==> src/rtl/io_arbiter.sv <==
// io_arbiter: merges a CPU output strobe and a debug valid/ready stream through per-source FIFOs
// into one registered output, round-robin on ties. Define IO_ARB_DROP_COUNT_EN for drop_count.

module io_arbiter_fifo #(
    parameter int WIDTH = 64,
    parameter int DEPTH = 4
) (
    input  logic             clk,
    input  logic             rst,
    input  logic             push,
    input  logic [WIDTH-1:0] push_data,
    input  logic             pop,
    output logic             full,
    output logic             empty,
    output logic [WIDTH-1:0] head
);
    localparam int AW = $clog2(DEPTH);

    logic [WIDTH-1:0] mem [DEPTH];
    logic [AW-1:0]    wptr;
    logic [AW-1:0]    rptr;
    logic [AW:0]      count;

    assign full  = (count == (AW+1)'(DEPTH));
    assign empty = (count == '0);
    assign head  = mem[rptr];

    // Pointers wrap naturally because DEPTH is a power of two.
    always_ff @(posedge clk) begin
        if (rst) begin
            wptr  <= '0;
            rptr  <= '0;
            count <= '0;
        end else begin
            if (push) wptr <= wptr + 1'b1;
            if (pop)  rptr <= rptr + 1'b1;
            case ({push, pop})
                2'b10:   count <= count + 1'b1;
                2'b01:   count <= count - 1'b1;
                default: count <= count;
            endcase
        end
    end

    always_ff @(posedge clk) begin
        if (push) mem[wptr] <= push_data;
    end
endmodule

module io_arbiter #(
    parameter int WIDTH = 64,
    parameter int DEPTH = 4
) (
    input  logic             clk,
    input  logic             rst,
    input  logic             cpu_wr,
    input  logic [WIDTH-1:0] cpu_data,
    input  logic             dbg_valid,
    input  logic [WIDTH-1:0] dbg_data,
    output logic             dbg_ready,
    output logic             out_valid,
    input  logic             out_ready,
    output logic [WIDTH-1:0] out_data,
    output logic             out_src,
    output logic             cpu_full,
    output logic             cpu_drop
`ifdef IO_ARB_DROP_COUNT_EN
    ,
    output logic [15:0]      drop_count
`endif
);
    logic             cpu_push;
    logic             cpu_pop;
    logic             cpu_empty;
    logic [WIDTH-1:0] cpu_head;
    logic             dbg_push;
    logic             dbg_pop;
    logic             dbg_full;
    logic             dbg_empty;
    logic [WIDTH-1:0] dbg_head;
    logic             last_grant;
    logic             out_free;
    logic             grant_any;
    logic             grant_dbg;
    logic             drop;

    // A full CPU FIFO drops the strobe even if the same edge pops it.
    assign drop      = cpu_wr & cpu_full;
    assign cpu_push  = cpu_wr & ~cpu_full & ~rst;
    assign dbg_ready = ~dbg_full;
    assign dbg_push  = dbg_valid & ~dbg_full & ~rst;
    assign out_free  = ~out_valid | out_ready;

    always_comb begin
        grant_any = 1'b0;
        grant_dbg = 1'b0;
        if (out_free) begin
            if (!cpu_empty && !dbg_empty) begin
                grant_any = 1'b1;
                grant_dbg = ~last_grant;
            end else if (!cpu_empty) begin
                grant_any = 1'b1;
            end else if (!dbg_empty) begin
                grant_any = 1'b1;
                grant_dbg = 1'b1;
            end
        end
    end

    assign cpu_pop = grant_any & ~grant_dbg & ~rst;
    assign dbg_pop = grant_any & grant_dbg & ~rst;

    io_arbiter_fifo #(.WIDTH(WIDTH), .DEPTH(DEPTH)) u_cpu_fifo (
        .clk       (clk),
        .rst       (rst),
        .push      (cpu_push),
        .push_data (cpu_data),
        .pop       (cpu_pop),
        .full      (cpu_full),
        .empty     (cpu_empty),
        .head      (cpu_head)
    );

    io_arbiter_fifo #(.WIDTH(WIDTH), .DEPTH(DEPTH)) u_dbg_fifo (
        .clk       (clk),
        .rst       (rst),
        .push      (dbg_push),
        .push_data (dbg_data),
        .pop       (dbg_pop),
        .full      (dbg_full),
        .empty     (dbg_empty),
        .head      (dbg_head)
    );

    // last_grant resets to debug so the CPU takes the first tie.
    always_ff @(posedge clk) begin
        if (rst) begin
            out_valid  <= 1'b0;
            out_data   <= '0;
            out_src    <= 1'b0;
            last_grant <= 1'b1;
            cpu_drop   <= 1'b0;
        end else begin
            cpu_drop <= drop;
            if (out_free) begin
                out_valid <= grant_any;
                if (grant_any) begin
                    out_data   <= grant_dbg ? dbg_head : cpu_head;
                    out_src    <= grant_dbg;
                    last_grant <= grant_dbg;
                end
            end
        end
    end

`ifdef IO_ARB_DROP_COUNT_EN
    always_ff @(posedge clk) begin
        if (rst) begin
            drop_count <= '0;
        end else if (drop && drop_count != 16'hFFFF) begin
            drop_count <= drop_count + 16'd1;
        end
    end
`endif
endmodule

==> config.mk <==
export PLATFORM = asap7
export DESIGN_NAME = io_arbiter
export DESIGN_NICKNAME = d
export VERILOG_FILES = /design/src/rtl/io_arbiter.sv
export SDC_FILE = /design/constraint.sdc
export NUM_CORES = 1
export LEC_CHECK = 0
export BUFFER_PORTS_ARGS = -buffer_cell BUFx4_ASAP7_75t_R
export CAP_MARGIN = 20
export CELL_PAD_IN_SITES_DETAIL_PLACEMENT = 1
export CELL_PAD_IN_SITES_GLOBAL_PLACEMENT = 2
export CORE_MARGIN = 1
export CORE_UTILIZATION = 44
export CORNER = TC
export DETAILED_ROUTE_END_ITERATION = 8
export PLACE_DENSITY = 0.88
export SLEW_MARGIN = 10
export SYNTH_ARGS = -nofsm -noshare
export SYNTH_HDL_FRONTEND = slang
export SYNTH_SLANG_ARGS = --single-unit
==> constraint.sdc <==
# times in ps, capacitances in fF
create_clock -name clk -period 569 [get_ports clk]
set_input_delay 56.9 -clock clk [delete_from_list [all_inputs] [get_ports clk]]
set_output_delay 56.9 -clock clk [all_outputs]
set_load 1 [all_outputs]
==> metrics.txt, run 1 <==
# TYPE chip_impl_metric gauge
chip_impl_metric{name="global_router_s_overall_resource_usage",unit="%"} 11.1
chip_impl_metric{name="vias_in_the_first_global_route",unit=""} 26700
chip_impl_metric{name="cts_max_path_buffers",unit=""} 3
chip_impl_metric{name="drtIter0Drc",unit=""} 657
chip_impl_metric{name="design.core.area",unit="um2"} 900
chip_impl_metric{name="worstPathArrival",unit="ps"} 568
chip_impl_metric{name="initial_utilization",unit="%"} 44.2
chip_impl_metric{name="comb_power_share",unit="%"} 36.9
chip_impl_metric{name="drtAntennaViolNets",unit=""} 0
chip_impl_metric{name="power_density",unit="nW/um2"} 12100
chip_impl_metric{name="timing.critical_path.slowest_cell_delay",unit="ps"} 131
chip_impl_metric{name="ys_seq_area_share",unit="%"} 43.8
chip_impl_info{name="run_status",value="finished, violations left"} 1
chip_impl_metric{name="final_layout_size_suffix_gt1_share",unit="%"} 31.4
chip_impl_metric{name="setup_tns",unit="ps"} 0
chip_impl_info{name="timing.critical_path.from_type",value="register"} 1
chip_impl_metric{name="area_taken_by_multi_input_logic_gates",unit="um2"} 180
chip_impl_info{name="netlist_top_cells_count",value="DFFHQNx1_ASAP7_75t_R (598), AO21x1_ASAP7_75t_R (482), INVx1_ASAP7_75t_R (341), NOR2x1_ASAP7_75t_R (300), NAND2x1_ASAP7_75t_R (260)"} 1
chip_impl_metric{name="synthToLayoutAreaGrowth",unit="%"} 7.80
chip_impl_metric{name="fill_cells",unit=""} 5672
chip_impl_metric{name="internal-power",unit="mW"} 3.60
chip_impl_metric{name="route.detailed.drc",unit=""} 0
chip_impl_info{name="worst_path_max_delay_cell",value="DFFHQNx3_ASAP7_75t_R"} 1
chip_impl_metric{name="cts.sinks",unit=""} 598
chip_impl_metric{name="dieArea",unit="um2"} 1030
chip_impl_metric{name="sequentialPowerShare",unit="%"} 43.5
chip_impl_metric{name="grt_start_max_net_pins",unit=""} 113
chip_impl_metric{name="average_footprint_of_a_synthesized_cell",unit="um2"} 0.129
chip_impl_metric{name="timing.critical_path.required",unit="ps"} 652
chip_impl_metric{name="via_per_inst",unit=""} 8.03
chip_impl_metric{name="antenna_cells",unit=""} 0
chip_impl_metric{name="synth.ff_latch_count",unit=""} 598
chip_impl_metric{name="max_freq",unit="GHz"} 2.06
chip_impl_metric{name="final-setup-viol-count",unit=""} 0
chip_impl_metric{name="max-slew-margin-rel",unit="%"} -6.09
chip_impl_metric{name="cts.reportedPaths.clkPinSlew",unit="ps"} 18
chip_impl_metric{name="syn-cell-area",unit="um2"} 398
chip_impl_info{name="worstSetupPathType",value="reg -> reg"} 1
chip_impl_info{name="synth_top_cells_by_area",value="DFFHQNx1_ASAP7_75t_R (44%), AO21x1_ASAP7_75t_R (11%), NOR2x1_ASAP7_75t_R (6.6%)"} 1
chip_impl_metric{name="design.final.nets",unit=""} 3340
chip_impl_metric{name="power.share.clock",unit="%"} 19.6
chip_impl_metric{name="quantity_of_i_o_buffers_inserted_on_ports",unit=""} 201
chip_impl_info{name="yosysMostFrequentCell",value="DFFHQNx1_ASAP7_75t_R"} 1
chip_impl_metric{name="grt_pass1_wl",unit="mm"} 14.8
chip_impl_metric{name="ys_async_sr_fraction",unit="%"} 0
chip_impl_metric{name="swShare",unit="%"} 30.6
chip_impl_info{name="worst_setup_path_end_kind",value="register"} 1
chip_impl_info{name="yosys.area.top_type",value="DFFHQNx1_ASAP7_75t_R"} 1
chip_impl_metric{name="timing_worst_slew_pin_value",unit="ps"} 339
chip_impl_metric{name="synth_top_cell_area_share",unit="%"} 43.8
chip_impl_metric{name="io-pin-count",unit=""} 202
chip_impl_info{name="violations",value="max-slew violations"} 1
chip_impl_metric{name="drtPass1Iterations",unit=""} 4
chip_impl_metric{name="place_congestion",unit=""} 0.566
chip_impl_info{name="cts_tree",value="built"} 1
chip_impl_metric{name="netlist-cell-type-count",unit=""} 33
chip_impl_metric{name="total_switching_power",unit="mW"} 1.59
chip_impl_metric{name="place_hpwl",unit="mm"} 6.12
chip_impl_metric{name="clk-insertion-delay-late",unit="ps"} 95
chip_impl_info{name="cts-root-buf",value="BUFx8_ASAP7_75t_R"} 1
chip_impl_metric{name="floorplan.die.width",unit="um"} 32.1
chip_impl_metric{name="peakVddDrop",unit="uV"} 4600
chip_impl_metric{name="grt.overflow.total",unit=""} 0
chip_impl_metric{name="route.vias.total",unit=""} 28200
chip_impl_metric{name="critical_path.max_fanout",unit=""} 106
chip_impl_metric{name="cp_num_buf_inv",unit=""} 1
chip_impl_metric{name="layout_worst_path_cycle_share",unit="%"} 85.3
chip_impl_metric{name="dieHeight",unit="um"} 32.1
chip_impl_metric{name="finalPower",unit="mW"} 5.19
chip_impl_metric{name="clock_skew",unit="ps"} 9.31
chip_impl_metric{name="wl_per_cell",unit="um"} 2.79
chip_impl_metric{name="tritoncts.num_buffers",unit=""} 34
chip_impl_info{name="hold_class",value="in -> reg"} 1
chip_impl_metric{name="core.rowCount",unit=""} 111
chip_impl_info{name="synth_ff_type",value="DFFHQNx1_ASAP7_75t_R"} 1
chip_impl_info{name="timing.critical_path.max_delay_family",value="compound AO/OA/AOI/OAI gates"} 1
chip_impl_metric{name="max_cap_violations",unit=""} 0
chip_impl_metric{name="timing_hold_violations_final",unit=""} 0
chip_impl_metric{name="cellLeakagePower",unit="nW"} 391
chip_impl_metric{name="postCtsSetupBuffers",unit=""} 0
chip_impl_metric{name="cts.htree.levels",unit=""} 2
chip_impl_info{name="rsz0062_at_grt",value="false"} 1
chip_impl_info{name="critical_path.most_common_cell",value="OA21x2_ASAP7_75t_R"} 1
chip_impl_info{name="cp_cell_sequence",value="BUFx24, OA211x2, OA21x2, AO21x1, OA21x2"} 1
chip_impl_metric{name="final-max-slew-violation-count",unit=""} 30
chip_impl_metric{name="post-route-min-period",unit="ps"} 485
chip_impl_metric{name="synth-warning-count",unit=""} 1
chip_impl_metric{name="ff_latch_area",unit="um2"} 174
chip_impl_metric{name="route.final.wire_length",unit="mm"} 9.79
chip_impl_metric{name="syn_nets",unit=""} 3209
chip_impl_metric{name="netlist_instances",unit=""} 3076
==> worst paths after layout <==
check | startpoint | cells past startpoint | slack, ps | end
setup reg to reg | register | 5 | 84 | out_data[49]$_SDFFE_PP0P_
hold reg to reg | u_cpu_fifo.mem[3][28]$_DFFE_PP_ | 2 | 65 | u_cpu_fifo.mem[3][28]$_DFFE_PP_
hold / removal | rst | 3 | 6 | u_dbg_fifo.count[1]$_SDFFE_PP0P_
setup / recovery | register | 5 | 84 | out_data[49]$_SDFFE_PP0P_
==> layer usage <==
| layer | global-route usage (%) | routed length, um | up-vias |
|---|---|---|---|
| M3 | 22.3 | 4660 | 1408 |
| M5 | 2.44 | 325 | 0 |
| M4 | 2.17 | 778 | 243 |
| M6 | 0 | 0 | 0 |
| M2 | 27.1 | 4020 | 15800 |
| M7 | 0 | 0 | - |
| M1 | - | - | 10700 |
==> worst min-delay path: cells and delay by family <==
kind | cells | cell delay (ps)
buf+inv | 2 | 44
compound gates | 1 | 10
==> power by group through the flow <==
stage | logic (mW) | registers, mW | clock network, mW
after floorplan | 1.59 | 2.26 | 0
after global placement | 1.86 | 2.29 | 0
after detailed placement | 1.89 | 2.30 | 0
after CTS | 1.92 | 2.26 | 1.02
after global routing | 2.01 | 2.28 | 1.06
final | 1.92 | 2.26 | 1.02
==> cells by family (layout without fill, tap and decap cells) <==
logic type / Yosys count / after routing / share of synthesized area, %
compound gates: 1027 / 1027 / 25.9
xor+xnor: 7 / 7 / 0.282
buf+inv: 620 / 776 / 10.9
flops: 598 / 598 / 43.8
simple gates: 824 / 824 / 19.1
==> stage by stage <==
step | hold WS [ps] | cell area [um2] | utilization [%] | worst slack [ps] | instances
after detailed placement | 65.0 | 404 | 44.9 | 166 | 3319
after floorplan | 59.5 | 398 | - | 304 | 3076
final | 6.22 | 429 | 47.7 | 83.8 | 3510
after global placement | 64.9 | 403 | 44.8 | 168 | 3317
after CTS | 1.97 | 429 | 47.7 | 197 | 3510
after global routing | 0.449 | 429 | 47.7 | 152 | 3510
==> cell usage in the layout, fill, tap and decap left out, drive strengths merged, types with 4 or more instances in the layout <==
cell type,instances
OR4,6
AO21,604
XNOR2,6
AND4,219
DFFHQN,598
AND2,14
INV,347
OR3,4
NAND2,263
OA211,220
OA21,175
AND3,12
BUF,429
NOR2,300
AO222,20
==> flip-flops by register name (all words and copies together), names as in the netlist, named ones only <==
name	count
u_dbg_fifo.mem	256
u_cpu_fifo.mem	256
u_dbg_fifo.rptr	2
u_dbg_fifo.count	3
u_cpu_fifo.count	3
u_dbg_fifo.wptr	2
out_data	64
last_grant	1
u_cpu_fifo.wptr	2
out_src	1
cpu_drop	1
out_valid	1
u_cpu_fifo.rptr	2
==> repair_timing <==
| action | in CTS | in global routing |
|---|---|---|
| resized for setup | 0 | 0 |
| hold buffers | 130 | 0 |
| hold endpoints to repair | 311 | 0 |
==> layout make-up <==
cell class	count	area share, %
clock inverter	5	0.0850
clock buffer	56	3.58
timing repair buffer	373	8.23
sequential	598	40.7
inverter	342	3.52
multi-input combinational	1858	42.0
tap	278	1.89
No activity file was read; power rests on OpenSTA's default activity.
==> run 2: changes to the inputs <==
==> config.mk (replaced) <==
export PLATFORM = asap7
export DESIGN_NAME = io_arbiter
export DESIGN_NICKNAME = d
export VERILOG_FILES = /design/src/rtl/io_arbiter.sv
export SDC_FILE = /design/constraint.sdc
export NUM_CORES = 1
export LEC_CHECK = 0
export CAP_MARGIN = 20
export CELL_PAD_IN_SITES_DETAIL_PLACEMENT = 1
export CELL_PAD_IN_SITES_GLOBAL_PLACEMENT = 2
export CORE_MARGIN = 1
export CORE_UTILIZATION = 46
export CORNER = TC
export DETAILED_ROUTE_END_ITERATION = 8
export DONT_BUFFER_PORTS = 1
export MAX_ROUTING_LAYER = M5
export PLACE_DENSITY = 0.89
export SLEW_MARGIN = 10
export SYNTH_ARGS = -nofsm -noshare
export SYNTH_HDL_FRONTEND = slang
export SYNTH_SLANG_ARGS = --single-unit
==> constraint.sdc (replaced) <==
# times in ps, capacitances in fF
create_clock -name clk -period 598 [get_ports clk]
set_input_delay 59.8 -clock clk [delete_from_list [all_inputs] [get_ports clk]]
set_output_delay 59.8 -clock clk [all_outputs]
set_load 1 [all_outputs]
==> metrics.txt, run 2 (synthesis gave the netlist of run 1 again) <==
# TYPE chip_impl_metric gauge
chip_impl_info{name="run_status",value="finished, violations left"} 1
chip_impl_info{name="violations",value="max-slew violations"} 1
chip_impl_metric{name="layout_worst_path_cycle_share",unit="%"} 84.5
chip_impl_metric{name="grt.overflow.total",unit=""} 0
chip_impl_info{name="hold_class",value="in -> reg"} 1
chip_impl_metric{name="quantity_of_i_o_buffers_inserted_on_ports",unit=""} 0
chip_impl_metric{name="max_freq",unit="GHz"} 1.98
chip_impl_metric{name="dieHeight",unit="um"} 31.4
chip_impl_metric{name="clk-insertion-delay-late",unit="ps"} 95
chip_impl_metric{name="setup_tns",unit="ps"} 0
chip_impl_metric{name="route.layer.m2.wl",unit="mm"} 4.00
chip_impl_metric{name="worstSetupPathDepth",unit=""} 5
chip_impl_metric{name="power.share.clock",unit="%"} 18.2
chip_impl_metric{name="finalCoreUtilization",unit="%"} 49.5
chip_impl_metric{name="post-route-min-period",unit="ps"} 506
chip_impl_metric{name="dieArea",unit="um2"} 986
chip_impl_metric{name="cts.sinks",unit=""} 598
chip_impl_metric{name="swShare",unit="%"} 31.2
chip_impl_metric{name="grt_pass1_wl",unit="mm"} 14.8
chip_impl_metric{name="floorplan.die.width",unit="um"} 31.4
chip_impl_metric{name="via_per_inst",unit=""} 8.02
chip_impl_metric{name="design.core.area",unit="um2"} 857
chip_impl_info{name="cts_tree",value="built"} 1
chip_impl_metric{name="dpl-instance-area",unit="um2"} 381
chip_impl_metric{name="global_router_s_overall_resource_usage",unit="%"} 15.0
chip_impl_metric{name="fill_cells",unit=""} 5650
chip_impl_metric{name="core.rowCount",unit=""} 108
chip_impl_info{name="worst_setup_path_end_kind",value="register"} 1
chip_impl_metric{name="count_of_placed_standard_cells_in_the_final_layout_fillers_left_out",unit=""} 3547
chip_impl_metric{name="clock_skew",unit="ps"} 9.36
chip_impl_metric{name="place_congestion",unit=""} 0.608
chip_impl_metric{name="tritoncts.num_buffers",unit=""} 34
chip_impl_metric{name="route.detailed.drc",unit=""} 0
chip_impl_metric{name="timing.critical_path.slowest_cell_delay",unit="ps"} 109
chip_impl_metric{name="reg2reg_depth",unit=""} 5
chip_impl_metric{name="critical_path.max_fanout",unit=""} 140
chip_impl_metric{name="comb_power_share",unit="%"} 37.5
chip_impl_info{name="timing.critical_path.max_delay_family",value="compound AO/OA/AOI/OAI gates"} 1
chip_impl_metric{name="initial_utilization",unit="%"} 46.4
chip_impl_metric{name="ff_latch_area",unit="um2"} 174
chip_impl_metric{name="antenna_cells",unit=""} 0
chip_impl_info{name="most_frequent_cells_in_the_layout",value="DFFHQNx1_ASAP7_75t_R (594), AO21x1_ASAP7_75t_R (482), BUFx2_ASAP7_75t_R (398)"} 1
chip_impl_metric{name="final_layout_size_suffix_gt1_share",unit="%"} 32.3
chip_impl_metric{name="max-slew-margin-rel",unit="%"} -6.59
chip_impl_metric{name="dp_worst_setup_slack",unit="ps"} 185
chip_impl_info{name="cts-root-buf",value="BUFx8_ASAP7_75t_R"} 1
chip_impl_metric{name="drtIter0Drc",unit=""} 620
chip_impl_metric{name="drtPass1Iterations",unit=""} 4
chip_impl_metric{name="area_taken_by_multi_input_logic_gates",unit="um2"} 180
chip_impl_metric{name="grt_start_max_net_pins",unit=""} 234
chip_impl_info{name="worstSetupPathType",value="reg -> reg"} 1
chip_impl_metric{name="ctsResizeCount",unit=""} 0
chip_impl_metric{name="internal-power",unit="mW"} 3.33
chip_impl_info{name="timing.critical_path.from_type",value="register"} 1
chip_impl_metric{name="design.final.nets",unit=""} 3388
chip_impl_metric{name="cellLeakagePower",unit="nW"} 375
chip_impl_metric{name="finalWorstSetupSlack",unit="ps"} 92.4
chip_impl_metric{name="synthToLayoutAreaGrowth",unit="%"} 6.60
chip_impl_info{name="layout_commonest_cell",value="DFFHQNx1_ASAP7_75t_R"} 1
chip_impl_metric{name="timing.hold.worst_path_depth",unit=""} 3
chip_impl_info{name="cp_cell_sequence",value="BUFx24, BUFx24, OA211x2, OA21x2, OA21x2"} 1
chip_impl_metric{name="io-pin-count",unit=""} 202
chip_impl_metric{name="timing_hold_violations_final",unit=""} 0
chip_impl_metric{name="route.final.wire_length",unit="mm"} 9.78
chip_impl_metric{name="vias_in_the_first_global_route",unit=""} 27000
chip_impl_metric{name="timing_worst_slew_pin_value",unit="ps"} 341
chip_impl_metric{name="cp_num_buf_inv",unit=""} 2
chip_impl_metric{name="cts.htree.levels",unit=""} 2
chip_impl_metric{name="peakVddDrop",unit="uV"} 4080
chip_impl_metric{name="final-setup-viol-count",unit=""} 0
chip_impl_metric{name="timing.critical_path.required",unit="ps"} 681
chip_impl_metric{name="power_density",unit="nW/um2"} 11400
chip_impl_info{name="rsz0062_at_grt",value="false"} 1
chip_impl_info{name="largestRegisters",value="u_cpu_fifo.mem (256), u_dbg_fifo.mem (256), out_data (64)"} 1
chip_impl_metric{name="m4RoutedLength",unit="um"} 823
chip_impl_metric{name="wl_per_cell",unit="um"} 2.76
chip_impl_info{name="worst_path_max_delay_cell",value="DFFHQNx3_ASAP7_75t_R"} 1
chip_impl_metric{name="place_hpwl",unit="mm"} 5.81
chip_impl_metric{name="drtAntennaViolNets",unit=""} 0
chip_impl_metric{name="dpl.cell_count",unit=""} 3099
chip_impl_metric{name="worstPathArrival",unit="ps"} 588
chip_impl_metric{name="final-max-slew-violation-count",unit=""} 38
chip_impl_metric{name="cts.reportedPaths.clkPinSlew",unit="ps"} 19
chip_impl_metric{name="cts_max_path_buffers",unit=""} 3
chip_impl_metric{name="max_cap_violations",unit=""} 0
chip_impl_metric{name="dr_wl_m3",unit="mm"} 4.69
chip_impl_metric{name="sequentialPowerShare",unit="%"} 44.3
chip_impl_metric{name="total_switching_power",unit="mW"} 1.51
chip_impl_metric{name="route.vias.total",unit=""} 28400
chip_impl_metric{name="finish.instance_area",unit="um2"} 424
-- run 2: changes by cell type in the layout (fill, tap and decap cells not counted), moves of 2 or more --
cell                change
BUFx3_ASAP7_75t_R      -13
INVx5_ASAP7_75t_R       +2
BUFx24_ASAP7_75t_R      -4
BUFx10_ASAP7_75t_R      -2
BUFx6f_ASAP7_75t_R      +2
INVx3_ASAP7_75t_R       -3
BUFx2_ASAP7_75t_R     +265
BUFx4_ASAP7_75t_R     -201
-- run 2: repair_timing --
action,in CTS,in global routing
hold buffers,390,0
setup buffers,0,0
endpoints found under the hold margin,527,0
-- run 2: power groups by stage --
stage / logic [mW] / registers, mW / clock network (mW)
global placement: 1.62 / 2.18 / 0
finish: 1.81 / 2.14 / 0.881
global route: 1.89 / 2.16 / 0.917
CTS: 1.80 / 2.15 / 0.885
detailed placement: 1.65 / 2.19 / 0
floorplan: 1.51 / 2.15 / 0
-- run 2: path summary, 6_finish.rpt --
check,from,to,slack (ps)
hold reg to reg,u_dbg_fifo.mem[3][20]$_DFFE_PP_,u_dbg_fifo.mem[3][20]$_DFFE_PP_,65
setup reg to reg,register,out_data[51]$_SDFFE_PP0P_,92
setup / recovery,register,out_data[51]$_SDFFE_PP0P_,92
hold / removal,dbg_data[6],u_dbg_fifo.mem[1][6]$_DFFE_PP_,8
-- run 2: cell type report --
class	instances	share of cell area, %
repair buffers	421	7.73
flip-flops and latches	598	41.1
multi-input cells	1858	42.5
clock buffers	53	3.12
well taps	271	1.86
clock inverters	4	0.0928
inverters	342	3.56
-- run 2: tightest hold or removal path, cell delays in order --
cell,delay (ps)
BUFx2_ASAP7_75t_R,15
BUFx2_ASAP7_75t_R,20
AO21x1_ASAP7_75t_R,21
-- run 2: through the flow --
step / hold WS [ps] / total power, mW
after floorplan: 62.4 / 3.66
after global placement: 58.8 / 3.80
after detailed placement: 59.2 / 3.84
after CTS: 2.29 / 4.83
after global routing: 0.833 / 4.97
final: 7.92 / 4.84
-- run 2: per-layer routing --
layer  up-vias  global-route usage [%]  share of wire (%)
M7           -                       -                  0
M6           0                       -                  0
M5           0                    2.12                2.8
M4         221                    1.99                8.4
M3        1470                    23.7                 48
M2       16000                    28.1                 41
M1       10800                       -                  -
==> run 3: changes to the inputs <==
--- a/config.mk
+++ b/config.mk
@@ -9,12 +9,12 @@
 export CELL_PAD_IN_SITES_DETAIL_PLACEMENT = 1
 export CELL_PAD_IN_SITES_GLOBAL_PLACEMENT = 2
 export CORE_MARGIN = 1
-export CORE_UTILIZATION = 46
+export CORE_UTILIZATION = 42
 export CORNER = TC
 export DETAILED_ROUTE_END_ITERATION = 8
 export DONT_BUFFER_PORTS = 1
 export MAX_ROUTING_LAYER = M5
-export PLACE_DENSITY = 0.89
+export PLACE_DENSITY = 0.82
 export SLEW_MARGIN = 10
 export SYNTH_ARGS = -nofsm -noshare
 export SYNTH_HDL_FRONTEND = slang
==> constraint.sdc (replaced) <==
# times in ps, capacitances in fF
create_clock -name clk -period 520 [get_ports clk]
set_input_delay 52 -clock clk [delete_from_list [all_inputs] [get_ports clk]]
set_output_delay 52 -clock clk [all_outputs]
set_load 1 [all_outputs]
==> metrics.txt, run 3 (synthesis gave the netlist of run 1 again) <==
# TYPE chip_impl_metric gauge
chip_impl_info{name="regToRegStartpoint",value="u_dbg_fifo.count[0]$_SDFFE_PP0P_"} 1
chip_impl_metric{name="place_hpwl",unit="mm"} 5.99
chip_impl_metric{name="worst-r2r-setup-slack",unit="ps"} 126
chip_impl_metric{name="cts.reportedPaths.clkPinSlew",unit="ps"} 18
chip_impl_metric{name="power_density",unit="nW/um2"} 12900
chip_impl_info{name="run_status",value="completed"} 1
chip_impl_info{name="rsz0062_at_grt",value="false"} 1
chip_impl_metric{name="global_router_s_overall_resource_usage",unit="%"} 14.4
chip_impl_metric{name="timing.hold.worst_path_depth",unit=""} 3
chip_impl_metric{name="m4RoutedLength",unit="um"} 817
chip_impl_metric{name="postCtsSetupBuffers",unit=""} 0
chip_impl_metric{name="cts_hold_buf",unit=""} 482
chip_impl_metric{name="reg2reg_depth",unit=""} 7
chip_impl_metric{name="post-route-min-period",unit="ps"} 394
chip_impl_metric{name="drtPass1Iterations",unit=""} 4
chip_impl_metric{name="route.layer.m2.wl",unit="mm"} 4.24
chip_impl_info{name="timing.critical_path.from_type",value="register"} 1
chip_impl_info{name="hold_start",value="cpu_data[54]"} 1
chip_impl_metric{name="grt_start_max_net_pins",unit=""} 177
chip_impl_metric{name="drtIter0Drc",unit=""} 653
chip_impl_metric{name="quantity_of_i_o_buffers_inserted_on_ports",unit=""} 0
chip_impl_metric{name="peakVddDrop",unit="uV"} 3930
chip_impl_metric{name="place_congestion",unit=""} 0.615
chip_impl_metric{name="antenna_cells",unit=""} 0
chip_impl_info{name="cts-root-buf",value="BUFx8_ASAP7_75t_R"} 1
chip_impl_metric{name="grt_pass1_wl",unit="mm"} 15.2
chip_impl_metric{name="clock_skew",unit="ps"} 10.5
chip_impl_metric{name="layout_worst_path_cycle_share",unit="%"} 75.8
chip_impl_metric{name="wl_per_cell",unit="um"} 2.77
chip_impl_metric{name="cts.htree.levels",unit=""} 2
chip_impl_info{name="most_frequent_cells_in_the_layout",value="DFFHQNx1_ASAP7_75t_R (594), BUFx2_ASAP7_75t_R (492), AO21x1_ASAP7_75t_R (482)"} 1
chip_impl_metric{name="via_per_inst",unit=""} 7.86
chip_impl_info{name="worst_setup_path_end_kind",value="register"} 1
chip_impl_info{name="hold-path-endpoint",value="u_cpu_fifo.mem[1][54]$_DFFE_PP_"} 1
chip_impl_metric{name="timing.critical_path.required",unit="ps"} 603
chip_impl_info{name="largestRegisters",value="u_cpu_fifo.mem (256), u_dbg_fifo.mem (256), out_data (64)"} 1
chip_impl_metric{name="cts_max_path_buffers",unit=""} 3
chip_impl_metric{name="vias_in_the_first_global_route",unit=""} 27100
chip_impl_metric{name="dr_wl_m3",unit="mm"} 4.86
chip_impl_metric{name="timing.hold.ws",unit="ps"} 5.27
chip_impl_metric{name="timing_worst_slew_pin_value",unit="ps"} 236
chip_impl_metric{name="cellLeakagePower",unit="nW"} 385
chip_impl_metric{name="dieHeight",unit="um"} 32.8
chip_impl_metric{name="cts.sinks",unit=""} 598
chip_impl_metric{name="tritoncts.num_buffers",unit=""} 34
chip_impl_metric{name="max_freq",unit="GHz"} 2.54
chip_impl_metric{name="timing_hold_violations_final",unit=""} 0
chip_impl_metric{name="max-slew-margin-rel",unit="%"} 26.2
chip_impl_info{name="layout_commonest_cell",value="DFFHQNx1_ASAP7_75t_R"} 1
chip_impl_metric{name="route.vias.total",unit=""} 28800
chip_impl_info{name="worstSetupPathType",value="reg -> reg"} 1
chip_impl_metric{name="route.detailed.drc",unit=""} 0
chip_impl_metric{name="dieArea",unit="um2"} 1070
chip_impl_metric{name="route.final.wire_length",unit="mm"} 10.2
chip_impl_metric{name="clk-insertion-delay-late",unit="ps"} 95
chip_impl_metric{name="worstPathArrival",unit="ps"} 477
chip_impl_metric{name="design.final.nets",unit=""} 3495
chip_impl_metric{name="ctsResizeCount",unit=""} 0
chip_impl_metric{name="final-max-slew-violation-count",unit=""} 0
chip_impl_info{name="timing.rr.end",value="u_dbg_fifo.mem[0][33]$_DFFE_PP_"} 1
chip_impl_metric{name="synthToLayoutAreaGrowth",unit="%"} 8.89
chip_impl_metric{name="finalWorstSetupSlack",unit="ps"} 126
chip_impl_info{name="cts_tree",value="built"} 1
chip_impl_info{name="hold_class",value="in -> reg"} 1
chip_impl_metric{name="dp_worst_setup_slack",unit="ps"} 164
chip_impl_metric{name="grt.overflow.total",unit=""} 0
chip_impl_metric{name="setup_tns",unit="ps"} 0
chip_impl_metric{name="final_layout_size_suffix_gt1_share",unit="%"} 34.5
chip_impl_metric{name="core.rowCount",unit=""} 113
chip_impl_metric{name="design.core.area",unit="um2"} 937
chip_impl_metric{name="io-pin-count",unit=""} 202
chip_impl_metric{name="drtAntennaViolNets",unit=""} 0
chip_impl_metric{name="final-setup-viol-count",unit=""} 0
chip_impl_metric{name="critical_path.max_fanout",unit=""} 70
chip_impl_metric{name="finalCoreUtilization",unit="%"} 46.2
chip_impl_metric{name="initial_utilization",unit="%"} 42.4
chip_impl_metric{name="max_cap_violations",unit=""} 0
chip_impl_metric{name="floorplan.die.width",unit="um"} 32.8
[run 3: cell count changes in the layout (fill, tap and decap cells not counted)]
| cell | change |
|---|---|
| BUFx2_ASAP7_75t_R | +94 |
| BUFx3_ASAP7_75t_R | +5 |
| BUFx4f_ASAP7_75t_R | +4 |
| BUFx6f_ASAP7_75t_R | +4 |
| INVx3_ASAP7_75t_R | +3 |
| BUFx10_ASAP7_75t_R | +2 |
| INVx5_ASAP7_75t_R | -1 |
| INVx6_ASAP7_75t_R | -1 |
[run 3: final cells by class]
type                    instances  area, um2
clock inverters                 5      0.394
inverters                     342       15.1
clock buffers                  55       13.8
multi-input cells            1858        180
flip-flops and latches        598        174
well taps                     283       8.25
repair buffers                528       40.9
fillers                      5989        504
[run 3: stage by stage]
step | cell area [um2] | total power, mW | instances
2_1_floorplan | 398 | 4.21 | 3076
3_3_place_gp | 382 | 4.38 | 3119
3_5_place_dp | 382 | 4.42 | 3119
4_1_cts | 432 | 5.60 | 3661
5_1_grt | 433 | 5.78 | 3669
6_report | 433 | 5.60 | 3669
[run 3: worst max-delay path by stage]
stage | start | cells past startpoint | slack [ps] | to
after global placement | u_cpu_fifo.count[0]$_SDFFE_PP0P_ | 5 | 173 | u_cpu_fifo.mem[1][39]$_DFFE_PP_
after global routing | u_dbg_fifo.count[0]$_SDFFE_PP0P_ | 7 | 113 | u_dbg_fifo.mem[0][37]$_DFFE_PP_
after CTS | u_cpu_fifo.count[0]$_SDFFE_PP0P_ | 7 | 141 | u_cpu_fifo.mem[0][46]$_DFFE_PP_
after floorplan | rst | 8 | 260 | u_cpu_fifo.count[1]$_SDFFE_PP0P_
final | u_dbg_fifo.count[0]$_SDFFE_PP0P_ | 7 | 126 | u_dbg_fifo.mem[0][33]$_DFFE_PP_
after detailed placement | u_cpu_fifo.count[0]$_SDFFE_PP0P_ | 5 | 164 | u_cpu_fifo.mem[1][39]$_DFFE_PP_
[run 3: power by group]
group	leakage [nW]	total, mW	switching, mW	internal (mW)
clock network	21.6	1.04	0.484	0.553
registers	135	2.46	0.284	2.17
logic	228	2.11	0.979	1.13
total	385	5.60	1.75	3.86
[run 3: worst max-delay path, cell delays in order, from the launching register on]
cell and delay (ps):
DFFHQNx1_ASAP7_75t_R 84, NAND2x2_ASAP7_75t_R 35, OA211x2_ASAP7_75t_R 52, AND3x1_ASAP7_75t_R 39
BUFx6f_ASAP7_75t_R 44, NOR2x1_ASAP7_75t_R 33, AO21x1_ASAP7_75t_R 28, BUFx2_ASAP7_75t_R 20
[run 3: per-layer routing]
layer	global-route usage, %	part of all wire, %
M5	1.67	2.3
M2	27.2	42
M6	-	0
M3	22.8	48
M4	2.02	8.0
M7	-	0
